## config.mk

```make
export PLATFORM = ihp-sg13g2
export DESIGN_NAME = ifu_flat
export DESIGN_NICKNAME = d
export VERILOG_FILES = /design/src/rtl/ifu_if.sv /design/src/rtl/ifu.sv /design/src/flat_wrapper.sv
export SDC_FILE = /design/constraint.sdc
export NUM_CORES = 1
export LEC_CHECK = 0
export BUFFER_PORTS_ARGS = -buffer_cell sg13g2_buf_4
export CAP_MARGIN = 20
export CORE_UTILIZATION = 49
export DETAILED_ROUTE_END_ITERATION = 10
export PLACE_DENSITY = 0.83
export SYNTH_ARGS = -nofsm -noshare
export SYNTH_HDL_FRONTEND = slang
export SYNTH_SLANG_ARGS = --single-unit
```

## constraint.sdc

```tcl
create_clock -name clk -period 1.7 [get_ports clk]
set_clock_uncertainty 0.1 [all_clocks]
set_input_delay 0.17 -clock clk [delete_from_list [all_inputs] [get_ports clk]]
set_output_delay 0.17 -clock clk [all_outputs]
set_load 0.02 [all_outputs]
```

## src/rtl/ifu_if.sv

```systemverilog
// Instruction-memory and decode-side handshake bundle for the ifu.
// The fault line exists only when IFU_ALIGN_CHECK_EN is defined.
interface ifu_if #(
    parameter int unsigned XLEN = 64
);
    logic            imem_req_o_ifu;
    logic [XLEN-1:0] imem_addr_o_ifu;
    logic            imem_gnt_i_ifu;
    logic            imem_rvalid_i_ifu;
    logic [31:0]     imem_rdata_i_ifu;

    logic            valid_o_ifu;
    logic            ready_i_ifu;
    logic [XLEN-1:0] pc_o_ifu;
    logic [31:0]     inst_o_ifu;
    logic [6:0]      opcode_o_ifu;
    logic [2:0]      func3_o_ifu;
    logic [6:0]      func7_o_ifu;
    logic [4:0]      rd_o_ifu;
    logic [4:0]      rs1_o_ifu;
    logic [4:0]      rs2_o_ifu;
    logic            jump_branch_i_ifu;
    logic [XLEN-1:0] target_i_ifu;
`ifdef IFU_ALIGN_CHECK_EN
    logic            fault_o_ifu;
`endif

    modport master (
`ifdef IFU_ALIGN_CHECK_EN
        output fault_o_ifu,
`endif
        output imem_req_o_ifu,
        output imem_addr_o_ifu,
        input  imem_gnt_i_ifu,
        input  imem_rvalid_i_ifu,
        input  imem_rdata_i_ifu,
        output valid_o_ifu,
        input  ready_i_ifu,
        output pc_o_ifu,
        output inst_o_ifu,
        output opcode_o_ifu,
        output func3_o_ifu,
        output func7_o_ifu,
        output rd_o_ifu,
        output rs1_o_ifu,
        output rs2_o_ifu,
        input  jump_branch_i_ifu,
        input  target_i_ifu
    );

    modport slave (
`ifdef IFU_ALIGN_CHECK_EN
        input  fault_o_ifu,
`endif
        input  imem_req_o_ifu,
        input  imem_addr_o_ifu,
        output imem_gnt_i_ifu,
        output imem_rvalid_i_ifu,
        output imem_rdata_i_ifu,
        input  valid_o_ifu,
        output ready_i_ifu,
        input  pc_o_ifu,
        input  inst_o_ifu,
        input  opcode_o_ifu,
        input  func3_o_ifu,
        input  func7_o_ifu,
        input  rd_o_ifu,
        input  rs1_o_ifu,
        input  rs2_o_ifu,
        output jump_branch_i_ifu,
        output target_i_ifu
    );
endinterface

```

## src/rtl/ifu.sv

```systemverilog
// Instruction fetch unit: single-outstanding fetch, instruction buffer, decode split, redirect.
// Optional misaligned-target fault enabled by defining IFU_ALIGN_CHECK_EN.
module ifu #(
    parameter int unsigned         XLEN     = 64,
    parameter logic [XLEN-1:0]     RESET_PC = 64'h0000_0000_8000_0000
) (
    input  logic  clk,
    input  logic  rst,
    ifu_if.master bus
);

    typedef enum logic [1:0] {
        ST_RST,
        ST_REQ,
        ST_WAIT,
        ST_HOLD
    } state_t;

    state_t          state, state_nxt;
    logic [XLEN-1:0] pc, pc_nxt;
    logic            drop, drop_nxt;
    logic [31:0]     inst_q, inst_nxt;
    logic            redirect;
    logic [XLEN-1:0] target;

`ifdef IFU_ALIGN_CHECK_EN
    logic fault, fault_nxt;
    logic misaligned;

    // Once faulted the unit is parked; further redirects are ignored.
    assign redirect   = bus.jump_branch_i_ifu & ~fault;
    assign target     = bus.target_i_ifu;
    assign misaligned = |bus.target_i_ifu[1:0];
`else
    assign redirect   = bus.jump_branch_i_ifu;
    assign target     = bus.target_i_ifu & ~XLEN'(3);
`endif

    always_ff @(posedge clk or negedge rst) begin
        if (!rst) begin
            state  <= ST_RST;
            pc     <= RESET_PC;
            drop   <= 1'b0;
            inst_q <= '0;
        end else begin
            state  <= state_nxt;
            pc     <= pc_nxt;
            drop   <= drop_nxt;
            inst_q <= inst_nxt;
        end
    end

`ifdef IFU_ALIGN_CHECK_EN
    always_ff @(posedge clk or negedge rst) begin
        if (!rst) fault <= 1'b0;
        else      fault <= fault_nxt;
    end
`endif

    always_comb begin
        state_nxt = state;
        pc_nxt    = pc;
        drop_nxt  = drop;
        inst_nxt  = inst_q;
`ifdef IFU_ALIGN_CHECK_EN
        fault_nxt = fault;
`endif

        if (redirect) pc_nxt = target;

        case (state)
            ST_RST: begin
`ifdef IFU_ALIGN_CHECK_EN
                if (!fault) state_nxt = ST_REQ;
`else
                state_nxt = ST_REQ;
`endif
            end
            ST_REQ: begin
                if (bus.imem_gnt_i_ifu) begin
                    state_nxt = ST_WAIT;
                    if (redirect) drop_nxt = 1'b1;
                end
            end
            ST_WAIT: begin
                // A response coinciding with the redirect closes the fetch
                // itself, so the target is requested without waiting further.
                if (bus.imem_rvalid_i_ifu) begin
                    if (drop || redirect) begin
                        drop_nxt  = 1'b0;
                        state_nxt = ST_REQ;
                    end else begin
                        inst_nxt  = bus.imem_rdata_i_ifu;
                        state_nxt = ST_HOLD;
                    end
                end else if (redirect) begin
                    drop_nxt = 1'b1;
                end
            end
            ST_HOLD: begin
                if (redirect) begin
                    state_nxt = ST_REQ;
                end else if (bus.ready_i_ifu) begin
                    pc_nxt    = pc + XLEN'(4);
                    state_nxt = ST_REQ;
                end
            end
            default: state_nxt = ST_RST;
        endcase

`ifdef IFU_ALIGN_CHECK_EN
        if (redirect && misaligned) begin
            fault_nxt = 1'b1;
            drop_nxt  = 1'b0;
            state_nxt = ST_RST;
        end
`endif
    end

    assign bus.imem_req_o_ifu  = (state == ST_REQ);
    assign bus.imem_addr_o_ifu = pc;
    assign bus.valid_o_ifu     = (state == ST_HOLD);
    assign bus.pc_o_ifu        = pc;
    assign bus.inst_o_ifu      = inst_q;
    assign bus.opcode_o_ifu    = inst_q[6:0];
    assign bus.func3_o_ifu     = inst_q[14:12];
    assign bus.func7_o_ifu     = inst_q[31:25];
    assign bus.rd_o_ifu        = inst_q[11:7];
    assign bus.rs1_o_ifu       = inst_q[19:15];
    assign bus.rs2_o_ifu       = inst_q[24:20];
`ifdef IFU_ALIGN_CHECK_EN
    assign bus.fault_o_ifu     = fault;
`endif

    a_addr_stable : assert property (@(posedge clk) disable iff (!rst)
        (bus.imem_req_o_ifu && !bus.imem_gnt_i_ifu && !bus.jump_branch_i_ifu)
        |=> (bus.imem_req_o_ifu && $stable(bus.imem_addr_o_ifu)));

    a_hold_stable : assert property (@(posedge clk) disable iff (!rst)
        (bus.valid_o_ifu && !bus.ready_i_ifu && !bus.jump_branch_i_ifu)
        |=> (bus.valid_o_ifu && $stable(bus.inst_o_ifu) && $stable(bus.pc_o_ifu)));

endmodule

```

## src/flat_wrapper.sv

```systemverilog
// flat-port wrapper written by rule: the top's interface ports become plain ports
module ifu_flat 
#(
    parameter int unsigned         XLEN     = 64,
    parameter logic [XLEN-1:0]     RESET_PC = 64'h0000_0000_8000_0000
)
  (clk, rst, bus_imem_req_o_ifu, bus_imem_addr_o_ifu, bus_imem_gnt_i_ifu, bus_imem_rvalid_i_ifu, bus_imem_rdata_i_ifu, bus_valid_o_ifu, bus_ready_i_ifu, bus_pc_o_ifu, bus_inst_o_ifu, bus_opcode_o_ifu, bus_func3_o_ifu, bus_func7_o_ifu, bus_rd_o_ifu, bus_rs1_o_ifu, bus_rs2_o_ifu, bus_jump_branch_i_ifu, bus_target_i_ifu);
  ifu_if #(.XLEN(XLEN)) bus_i ();
  input  logic clk;
  input  logic rst;
  output wire logic [$bits(bus_i.imem_req_o_ifu)-1:0] bus_imem_req_o_ifu;
  output wire logic [$bits(bus_i.imem_addr_o_ifu)-1:0] bus_imem_addr_o_ifu;
  input wire logic [$bits(bus_i.imem_gnt_i_ifu)-1:0] bus_imem_gnt_i_ifu;
  input wire logic [$bits(bus_i.imem_rvalid_i_ifu)-1:0] bus_imem_rvalid_i_ifu;
  input wire logic [$bits(bus_i.imem_rdata_i_ifu)-1:0] bus_imem_rdata_i_ifu;
  output wire logic [$bits(bus_i.valid_o_ifu)-1:0] bus_valid_o_ifu;
  input wire logic [$bits(bus_i.ready_i_ifu)-1:0] bus_ready_i_ifu;
  output wire logic [$bits(bus_i.pc_o_ifu)-1:0] bus_pc_o_ifu;
  output wire logic [$bits(bus_i.inst_o_ifu)-1:0] bus_inst_o_ifu;
  output wire logic [$bits(bus_i.opcode_o_ifu)-1:0] bus_opcode_o_ifu;
  output wire logic [$bits(bus_i.func3_o_ifu)-1:0] bus_func3_o_ifu;
  output wire logic [$bits(bus_i.func7_o_ifu)-1:0] bus_func7_o_ifu;
  output wire logic [$bits(bus_i.rd_o_ifu)-1:0] bus_rd_o_ifu;
  output wire logic [$bits(bus_i.rs1_o_ifu)-1:0] bus_rs1_o_ifu;
  output wire logic [$bits(bus_i.rs2_o_ifu)-1:0] bus_rs2_o_ifu;
  input wire logic [$bits(bus_i.jump_branch_i_ifu)-1:0] bus_jump_branch_i_ifu;
  input wire logic [$bits(bus_i.target_i_ifu)-1:0] bus_target_i_ifu;
  assign bus_imem_req_o_ifu = bus_i.imem_req_o_ifu;
  assign bus_imem_addr_o_ifu = bus_i.imem_addr_o_ifu;
  assign bus_i.imem_gnt_i_ifu = bus_imem_gnt_i_ifu;
  assign bus_i.imem_rvalid_i_ifu = bus_imem_rvalid_i_ifu;
  assign bus_i.imem_rdata_i_ifu = bus_imem_rdata_i_ifu;
  assign bus_valid_o_ifu = bus_i.valid_o_ifu;
  assign bus_i.ready_i_ifu = bus_ready_i_ifu;
  assign bus_pc_o_ifu = bus_i.pc_o_ifu;
  assign bus_inst_o_ifu = bus_i.inst_o_ifu;
  assign bus_opcode_o_ifu = bus_i.opcode_o_ifu;
  assign bus_func3_o_ifu = bus_i.func3_o_ifu;
  assign bus_func7_o_ifu = bus_i.func7_o_ifu;
  assign bus_rd_o_ifu = bus_i.rd_o_ifu;
  assign bus_rs1_o_ifu = bus_i.rs1_o_ifu;
  assign bus_rs2_o_ifu = bus_i.rs2_o_ifu;
  assign bus_i.jump_branch_i_ifu = bus_jump_branch_i_ifu;
  assign bus_i.target_i_ifu = bus_target_i_ifu;
  ifu #(.XLEN(XLEN), .RESET_PC(RESET_PC)) u_core (.clk(clk), .rst(rst), .bus(bus_i));
endmodule
```

# After elaboration in Yosys (flattened, before gate mapping)
# Cells that the tools add are included.
# op_classes
n_reduce_logical	6
bitwise	1
n_addsub	1
n_eq_ne	7
muxes	15
# op_table
operator	n
64-bit two-way mux	4
64-bit by 3-bit adder with 64-bit output, second input constant	1
2-bit two-way mux	5
3-bit AND reduction	3
2-bit case mux with 4 select lines	1
2-bit equality test, second input constant	2
1-bit two-way mux	4
3-bit by 1-bit inequality test with 1-bit output, second input constant	1
3-bit by 2-bit inequality test with 1-bit output, second input constant	1
2-bit by 1-bit equality test with 1-bit output, second input constant	1
2-bit logical NOT	1
2-bit by 1-bit inequality test with 1-bit output, second input constant	1
2-bit inequality test, second input constant	1
1-bit case mux with 2 select lines	1
2-bit nonzero test	1
1-bit logical OR	1
1-bit inverter	1
# word_totals
inputBits	102
elab_cells	34
regBits	99
out_inout_bits	194

# Logic depth before layout (Yosys ltp)
# Gate-level depths: netlist of the first run.
# depth
word_depth	4
depth_mapped	9
mapped_depth_nobuf	5

# Worst setup path before layout of the first run
# OpenSTA, ideal clock, no wires.
# synth_timing
path_kind	reg-to-reg
startpoint	register u_core.pc[6], in the netlist u_core.bus.imem_addr_o_ifu[6]
endpoint	register u_core.pc[42], in the netlist u_core.bus.imem_addr_o_ifu[42]
period_less_slack_ns	1.482
arrival_time_ns	1.261
t_required_ns	1.479
n_path_buf	2
stages_incl_launch_ff	8
setup_ns	0.121
slack_ns	0.218
path_cell_list	dfrbpq_1 -> nand4_1 -> buf_2 -> or4_1 -> buf_2 -> nor4_1 -> mux2_1 -> nand2b_1
# synth_between
elab_chain_len	4
# synth_rtl
item	line	rtl
start: declaration	ifu.sv:20	logic [XLEN-1:0] pc, pc_nxt;
start signal: assignment	ifu.sv:47	pc <= pc_nxt;
64-bit by 3-bit adder with 64-bit output	ifu.sv:104	pc_nxt = pc + XLEN'(4);
64-bit two-way mux	ifu.sv:103	end else if (bus.ready_i_ifu) begin
64-bit two-way mux	ifu.sv:101	if (redirect) begin
64-bit two-way mux	ifu.sv:71	case (state)
net u_core.pc_nxt[42]	ifu.sv:20	
# The timed path passes the listed nets, and every way through them passes these cells.
# A chain may end at the register's enable or synchronous reset.

# Final worst setup path of the first run
# layout_timing
startpoint	register u_core.pc[29], in the netlist u_core.bus.imem_addr_o_ifu[29]
endpoint	register u_core.pc[60], in the netlist u_core.bus.imem_addr_o_ifu[60]
# Same word-level chain as after synthesis.

==> impl_results.md, run 1 <==
- Status: finished, violations left
- Failing checks: max-fanout violations
- Synth Area per Inst: 15.7 um^2
- Top cells by count, synth: 123 x buf_1, 99 x dfrbpq_1, 66 x nand2_1
- Logic pwr share: 26.6%
- Post-synthesis register bit count: 99
- Metal3 WL: 12.8 mm
- Die area: 0.0326 mm^2
- Initial antenna violation count: 0
- Router iterations before antenna repair: 5
- Num CTS Buffers: 17
- Yosys top cell area share: 46.8%
- DR iter-0 viols: 331
- Compound-Gate Fraction of Synth Area: 7.79%
- Total GRT Usage: 12.9%
- Final setup TNS: 0 ps
- XOR/XNOR Fraction of Synth Area: 4.90%
- Core Box Area: 0.0208 mm^2
- Root Buffer: buf_8
- CTS Sinks: 99
- Top-count cell post-synth: buf_1
- CTS max path bufs: 2
- First-pass GRT wire length: 48.0 mm
- Fin area: 0.0166 mm^2
- Detailed Route WL: 32.0 mm
- TAP cells: 0
- Hold Path Stages: 3
- Post-synthesis mux area share: 6.12%
- Syn Inst Count: 660
- Hold EP: u_core.bus.imem_addr_o_ifu[47]
- Max-slew violations: 0
- Worst Path Buf+Inv: 2
- Most common cell on crit path: buf_1
- Number of global-route vias before repair: 6179
- Fin. Hold Viols: 0
- Share of power burned in registers: 47.2%
- # DRC: 0
- Wire length on Metal2: 18.0 mm
- Dpl hpwl: 22.8 mm
- Clock share of power: 26.2%
- Top_reg_cell synth: dfrbpq_1
- Synth Net Count: 762
- I/O Buffers: 293
- Critical Path Max Stage Delay: 270 ps
- Nets: 1121
- DR vias/cell: 6.00
- CTS tree: done
- Slew HR: 85.4%
- DRT antenna net count: 0
- Cell depth of the worst setup path: 7
- Sw Ratio: 24.9%
- Initial Util: 49.8%
- Pwr Total: 8.28 mW
- Final GP Congestion: 0.609
- DR WL/cell: 31.0 um
- Ranking of synthesized cells by area: dfrbpq_1 47%, buf_1 8.6%, mux2_1 6.1%
- Worst setup path category: reg -> reg
- Static leakage: 458 nW
- CTS clock-pin slew for the worst setup and hold paths: 30 ps
- Ant diodes: 0
- NetSw: 2.06 mW
- Fmax: 623 MHz
- FF-to-FF Start: u_core.bus.imem_addr_o_ifu[29]
- Synth unique cells: 31
- WL Metal4: 1.14 mm
- Crit path time final: 1610 ps
- Worst-Margin Slew: 367 ps
- Mapped Area: 0.0104 mm^2
- Setup slack, reg-to-reg: 90 ps
- Worst path required time: 1760 ps
- Vias post-DR: 6178
- Largest family of logic cells by synthesized area: simple AND/OR/NAND/NOR gates
- CP top delay family: simple AND/OR/NAND/NOR gates
- Sequential element share of the synthesized area: 46.8%
- Fraction of the mapped netlist area in simple logic gates: 23.4%
- Ports: 296
- P per Cell Area: 500 mW/mm^2
- Worst path slowest cell: dfrbpq_1
- R2r endpoint: u_core.bus.imem_addr_o_ifu[60]
- Worst hold start: bus_target_i_ifu[47]
- Fin cells: 1030
- Endpoint class of the critical path: flop
- Clock latency on the worst-skew pair: 290 ps
- CP Max Fanout: 6
- Largest area contributor in the netlist: dfrbpq_1
- Placed cell count: 907
- Area Overhead vs Synth: 59.7%
- Cell Area, Placed: 0.0143 mm^2
- Chip Height: 180 um
- YS warnings: 1
- Final setup viols: 0
- Gr ovfl total: 0
- Cells on worst reg2reg path: 7
- Max-fanout violation count: 1
- IR drop worst, VDD: 20300 uV
- Pin count of the biggest net entering global routing: 17
- Worst hold path class: in -> reg
- Setup repair after global routing missed its margin: no
- FP Rows: 38
- Max-cap violations: 0
- H-Tree Depth: 4
- P_int: 6.22 mW
- Die Wd: 180 um
- Crit start category: flop
- CP arrival: 1670 ps
- Share of layout cells above drive strength 1: 32.5%
- Crit-path cells: and2_1, nand4_1, buf_1, or4_1, buf_1, o21ai_1, nand3_1
- Post-route clock period utilization: 94.5%
power groups by stage:
stage | logic, mW | clock network [mW] | registers [mW]
2_1_floorplan | 0.795 | 0 | 4.03
3_3_place_gp | 1.99 | 0 | 3.89
3_5_place_dp | 2.02 | 0 | 3.92
4_1_cts | 2.17 | 2.18 | 3.90
5_1_grt | 2.32 | 2.29 | 3.95
6_report | 2.20 | 2.17 | 3.91
registers in the layout (all words and copies together), names as in the netlist:
signal / cells
u_core.drop: 1
u_core.bus.imem_addr_o_ifu: 64
u_core.state: 2
u_core.bus.inst_o_ifu: 32
kinds of logic after synthesis:
family	after synthesis
AO/OA/AOI/OAI	84
XOR/XNOR	35
AND/OR/NAND/NOR	260
multiplexers	35
flip-flops	99
buffers and inverters	147
per-stage QoR:
step	util [%]	hold WS [ps]	worst slack [ps]
global placement	68.5	185	119
global route	79.6	10.5	0.144
finish	79.6	16.2	94.0
CTS	79.1	1.66	25.0
floorplan	-	165	218
detailed placement	68.5	187	84.2
worst max path at each step:
stage	from	endpoint	slack (ps)
after floorplan	u_core.bus.imem_addr_o_ifu[6]	u_core.bus.imem_addr_o_ifu[42]	220
after global placement	u_core.bus.imem_addr_o_ifu[8]	u_core.bus.imem_addr_o_ifu[58]	120
after CTS	u_core.state[0]	u_core.bus.imem_addr_o_ifu[49]	30
after global routing	u_core.bus.imem_addr_o_ifu[29]	u_core.bus.imem_addr_o_ifu[63]	0.1
after detailed placement	u_core.state[0]	u_core.bus.imem_addr_o_ifu[50]	80
final	u_core.bus.imem_addr_o_ifu[29]	u_core.bus.imem_addr_o_ifu[60]	90
cell type report:
type,instances,area [um^2]
Clock buffer,17,749
Clock inverter,13,70.8
Fill cell,762,4260
Inverter,10,54.4
Multi-Input combinational cell,414,4400
Sequential cell,99,4850
Timing Repair Buffer,477,6440
cells in the final DEF, fill, tap and decap left out, types with 24 or more instances in the layout:
cell type / n
nand3_1: 57
buf_4: 294
dlygate4sd3_1: 86
mux2_1: 35
buf_1: 83
nand2_1: 66
a22oi_1: 24
nor2b_1: 28
nand4_1: 24
o21ai_1: 58
dfrbpq_1: 99
worst register-to-register path: cells and delay by family (launching register included):
kind                   cells  stage delay [ps]
AND/OR/NAND/NOR            4              670
flip-flops                 1              270
buffers and inverters      2              300
AO/OA/AOI/OAI              1              140
what timing repair did:
action / CTS / global route
hold endpoints to repair: 87 / 2
resized for setup: 0 / 4
setup buffers: 0 / 7
hold buffers: 84 / 2
setup endpoints to repair: 0 / 22
routing by layer:
| layer | share of wire [%] | up-vias | GRT usage [%] |
|---|---|---|---|
| Metal3 | 40 | 197 | 17.7 |
| Metal5 | 0.0094 | - | 0 |
| Metal4 | 3.6 | 4 | 0.316 |
| Metal1 | - | 3021 | - |
| Metal2 | 56 | 2956 | 35.7 |
(Power assumes the default switching activity.)
==> run 2, diff against run 1 <==
CORE_UTILIZATION = 51   (was 49)
PLACE_DENSITY = unset   (was 0.83)
PLACE_DENSITY_LB_ADDON = 0.25   (was unset)
clock period = 2.06 ns   (was 1.7 ns; I/O delays follow)
==> impl_results.md, run 2 (synthesis gave the netlist of run 1 again) <==
- Status: finished, violations left
- Failing checks: max-fanout violations
- DR iter-0 viols: 462
- Finished Core Util: 80.2%
- Worst hold path class: in -> reg
- DRT antenna net count: 0
- Worst-Margin Slew: 433 ps
- Max-cap violations: 0
- Crit-path cells: and2_1, nand4_1, nor4_2, buf_1, nand4_1, nand4_1
- Crit path time final: 1820 ps
- Clock share of power: 26.3%
- Root Buffer: buf_8
- First-pass GRT wire length: 44.2 mm
- Total GRT Usage: 12.4%
- IR drop worst, VDD: 10100 uV
- Pin count of the biggest net entering global routing: 17
- Fin. Hold Viols: 0
- Core Box Area: 0.0199 mm^2
- Worst setup path category: reg -> reg
- Most common cell on crit path: nand4_1
- Die area: 0.0315 mm^2
- Most frequent cells in the layout: 293 x buf_4, 99 x dfrbpq_1, 71 x dlygate4sd3_1, 66 x nand2_1, 58 x o21ai_1
- Logic pwr share: 25.5%
- Static leakage: 427 nW
- H-Tree Depth: 4
- DR WL/cell: 30.9 um
- Cell Area, Placed: 0.0140 mm^2
- CP top delay family: simple AND/OR/NAND/NOR gates
- Pwr Total: 6.76 mW
- CTS Sinks: 99
- CP Max Fanout: 8
- CTS max path bufs: 2
- Slew HR: 82.7%
- # DRC: 0
- Endpoint class of the critical path: flop
- Clock latency on the worst-skew pair: 290 ps
- Share of power burned in registers: 48.2%
- PostCTS Resize Cnt: 0
- Max-slew violations: 0
- Critical Path Max Stage Delay: 340 ps
- Initial Util: 52.2%
- P per Cell Area: 424 mW/mm^2
- P_int: 5.09 mW
- Worst path slowest cell: nor4_2
- Vias post-DR: 5864
- CP arrival: 1890 ps
- Final setup TNS: 0 ps
- Fin area: 0.0159 mm^2
- Area Overhead vs Synth: 53.6%
- Dpl hpwl: 21.9 mm
- Number of flip-flops under the largest register name: 64
- Fmax: 548 MHz
- Crit start category: flop
- NetSw: 1.67 mW
- Ant diodes: 0
- Ports: 296
- Final setup viols: 0
- Initial antenna violation count: 0
- Sw Ratio: 24.7%
- Filler cell count: 716
- Chip Height: 178 um
- Number of global-route vias before repair: 5778
- Setup repair after global routing missed its margin: no
- Num CTS Buffers: 17
- Worst Path Buf+Inv: 1
- TAP cells: 0
- Detailed Route WL: 30.0 mm
- Router iterations before antenna repair: 4
- DR vias/cell: 6.03
- CTS clock-pin slew for the worst setup and hold paths: 30 ps
- Share of layout cells above drive strength 1: 32.9%
- Post-route clock period utilization: 88.5%
- Gr ovfl total: 0
- I/O Buffers: 293
- Max-fanout violation count: 1
- Die Wd: 178 um
- Worst path required time: 2130 ps
- CTS tree: done
- Nets: 1064
- Final GP Congestion: 0.617
- Commonest non-fill, non-tap cell in the layout: buf_4
- FP Rows: 37
## run 2: changes by cell type in the layout (fill, tap and decap cells not counted), sizes merged
cell         delta
dlygate4sd3    -15
buf            -42
## run 2: layout make-up
| cell class | count | area (um^2) | share of cell area (%) |
|---|---|---|---|
| clock buffers | 17 | 749 | 4.70 |
| multi-input cells | 414 | 4380 | 27.5 |
| inverters | 10 | 54.4 | 0.342 |
| repair buffers | 420 | 5820 | 36.5 |
| clock inverters | 13 | 70.8 | 0.444 |
| flip-flops and latches | 99 | 4850 | 30.4 |
## run 2: worst reg2reg max path, delay by kind of cell (launching register included)
kind | cells | stage delay (ps)
simple gates | 5 | 1090
buf+inv | 1 | 250
flops | 1 | 260
## run 2: metrics by stage
stage	setup WS, ps	hold slack, ps	cells
floorplan	578	179	660
global placement	330	186	872
detailed placement	257	194	872
CTS	243	0.685	968
global route	54.6	6.11	973
finish	236	17.7	973
## run 2: metal layers
layer   vias up  routed length (um)  track usage [%]
Metal2     2737               16900             33.9
Metal3      219               11900             17.2
Metal4        2                1180            0.402
Metal5        -                  18                0
Metal1     2906                   -                -
## run 2: worst paths after layout
| kind | from | endpoint | slack [ps] | depth (start not counted) |
|---|---|---|---|---|
| setup / recovery | u_core.bus.imem_addr_o_ifu[29] | u_core.bus.imem_addr_o_ifu[55] | 240 | 6 |
| hold / removal | bus_imem_rvalid_i_ifu | u_core.state[0] | 20 | 3 |
| setup reg to reg | u_core.bus.imem_addr_o_ifu[29] | u_core.bus.imem_addr_o_ifu[55] | 240 | 6 |
| hold reg to reg | u_core.bus.imem_addr_o_ifu[1] | u_core.bus.imem_addr_o_ifu[1] | 200 | 1 |
| max in group asynchronous | rst | u_core.bus.inst_o_ifu[23] | 1170 | 4 |
| min in group asynchronous | rst | u_core.bus.imem_addr_o_ifu[42] | 180 | 2 |
## run 2: timing repair
action,4_1_cts,5_1_grt
endpoints found under the hold margin,66,5
hold buffers,66,5
setup buffers,0,0
## run 2: power groups by stage
stage / Combinational, mW / Sequential [mW] / Clock (mW)
final: 1.73 / 3.26 / 1.78
after global routing: 1.82 / 3.30 / 1.88
after CTS: 1.70 / 3.25 / 1.79
after detailed placement: 1.61 / 3.26 / 0
after global placement: 1.59 / 3.24 / 0
after floorplan: 0.656 / 3.33 / 0
==> run 3, diff against run 2 <==
CORE_UTILIZATION = 40   (was 51)
TNS_END_PERCENT = 10   (was unset)
==> impl_results.md, run 3 (synthesis gave the netlist of run 1 again) <==
- Total GRT Usage: 9.89%
- Worst hold path class: in -> reg
- Die area: 0.0384 mm^2
- Setup repair after global routing missed its margin: no
- Setup slack, reg-to-reg: 280 ps
- Commonest non-fill, non-tap cell in the layout: buf_4
- Failing checks: max-fanout violations
- Number of flip-flops under the largest register name: 64
- Num CTS Buffers: 17
- CTS max path bufs: 2
- Post-route clock period utilization: 86.3%
- CTS clock-pin slew for the worst setup and hold paths: 30 ps
- Slew HR: 82.3%
- Place WS: 285 ps
- Dpl hpwl: 22.5 mm
- Share of power burned in registers: 48.2%
- Initial Util: 40.8%
- R2r endpoint: u_core.bus.imem_addr_o_ifu[55]
- I/O Buffers: 293
- Worst path required time: 2130 ps
- Clock share of power: 26.4%
- DR WL/cell: 29.7 um
- TAP cells: 0
- Hold Path Stages: 3
- Most frequent cells in the layout: 293 x buf_4, 99 x dfrbpq_1, 70 x dlygate4sd3_1, 66 x nand2_1, 58 x o21ai_1
- Nets: 1067
- NetSw: 1.63 mW
- CTS tree: done
- Origin of the worst setup path: u_core.bus.imem_addr_o_ifu[5]
- Number of global-route vias before repair: 5790
- FP Rows: 42
- Sw Ratio: 24.3%
- P per Cell Area: 422 mW/mm^2
- Core Box Area: 0.0255 mm^2
- Worst-Margin Slew: 444 ps
- GR peak layer: Metal2
- IR drop worst, VDD: 4840 uV
- DRT antenna net count: 0
- Max-cap violations: 0
- CP Max Fanout: 7
- Pin count of the biggest net entering global routing: 17
- FF-to-FF Start: u_core.bus.imem_addr_o_ifu[5]
- Hold slack: 19.3 ps
- P_int: 5.09 mW
- DR vias/cell: 5.84
- H-Tree Depth: 4
- Die Wd: 196 um
- CP Capture Point: u_core.bus.imem_addr_o_ifu[55]
- Final GP Congestion: 0.613
- CTS Sinks: 99
- First-pass GRT wire length: 43.4 mm
- Router iterations before antenna repair: 4
- Detailed Route WL: 29.0 mm
- Final setup TNS: 0 ps
- CP arrival: 1850 ps
- Cell Area, Placed: 0.0140 mm^2
- Status: finished, violations left
- Ports: 296
- Cells on worst reg2reg path: 6
- PostCTS Resize Cnt: 0
- Ant diodes: 0
- Vias post-DR: 5696
- Chip Height: 196 um
- Worst setup path category: reg -> reg
- Clock latency on the worst-skew pair: 300 ps
- Slack of the critical path: 282 ps
- GRT Metal2 Usage: 26.1%
- Fin area: 0.0159 mm^2
- Pwr Total: 6.73 mW
- Grt Metal3 use: 14.6%
- Max-slew violations: 0
- DR iter-0 viols: 345
- Filler cell count: 1260
- Gr ovfl total: 0
- Fmax: 562 MHz
- Metal4 usage: 0.139%
- Crit start category: flop
- Logic pwr share: 25.4%
- Static leakage: 749 nW
- Root Buffer: buf_8
- Share of layout cells above drive strength 1: 32.9%
- Fin. Hold Viols: 0
- Endpoint class of the critical path: flop
- Initial antenna violation count: 0
- Max-fanout violation count: 1
- Crit path time final: 1780 ps
- Final setup viols: 0
- # DRC: 0
- Area Overhead vs Synth: 53.7%
run 3: timing repair:
action                                  4_1_cts  5_1_grt
endpoints found under the setup margin        0        0
hold buffers                                 68        2
hold endpoints to repair                     68        2
setup buffers                                 0        0
run 3: final cells by class:
| class | instances | area, um^2 | area share, % |
|---|---|---|---|
| clock buffers | 17 | 749 | 4.70 |
| inverters | 10 | 54.4 | 0.341 |
| flip-flops and latches | 99 | 4850 | 30.4 |
| clock inverters | 13 | 70.8 | 0.444 |
| multi-input cells | 414 | 4380 | 27.5 |
| repair buffers | 423 | 5840 | 36.6 |
run 3: power by group through the flow:
stage,combinational (mW),clock [mW],sequential (mW)
2_1_floorplan,0.656,0,3.33
6_report,1.71,1.78,3.24
3_5_place_dp,1.61,0,3.26
3_3_place_gp,1.60,0,3.24
5_1_grt,1.80,1.87,3.28
4_1_cts,1.70,1.81,3.24
run 3: critical path, stage by stage (launching register included):
cell      delay (ps)
dfrbpq_1         270
nand4_1          280
or2_1            250
or4_1            330
buf_1            180
o21ai_1          120
nand4_1          110
run 3: worst min-delay path by stage:
stage / to / slack [ps] / start
floorplan: u_core.drop / 180 / u_core.drop
global placement: u_core.bus.imem_addr_o_ifu[1] / 180 / u_core.bus.imem_addr_o_ifu[1]
detailed placement: u_core.bus.imem_addr_o_ifu[1] / 190 / u_core.bus.imem_addr_o_ifu[1]
CTS: u_core.bus.imem_addr_o_ifu[37] / 0.5 / bus_target_i_ifu[37]
global route: u_core.state[0] / 3 / bus_imem_rvalid_i_ifu
finish: u_core.bus.imem_addr_o_ifu[31] / 20 / bus_target_i_ifu[31]
run 3: per-stage QoR:
stage               util (%)  std cells
finish                  62.6        976
global route            62.6        976
CTS                     62.5        974
detailed placement      54.9        876
global placement        54.9        876
floorplan                  -        660
run 3: layer usage:
metal	share of wire, %	wire (um)
Metal2	55	16000
Metal3	42	12300
Metal4	2.2	630
Metal5	0.069	20
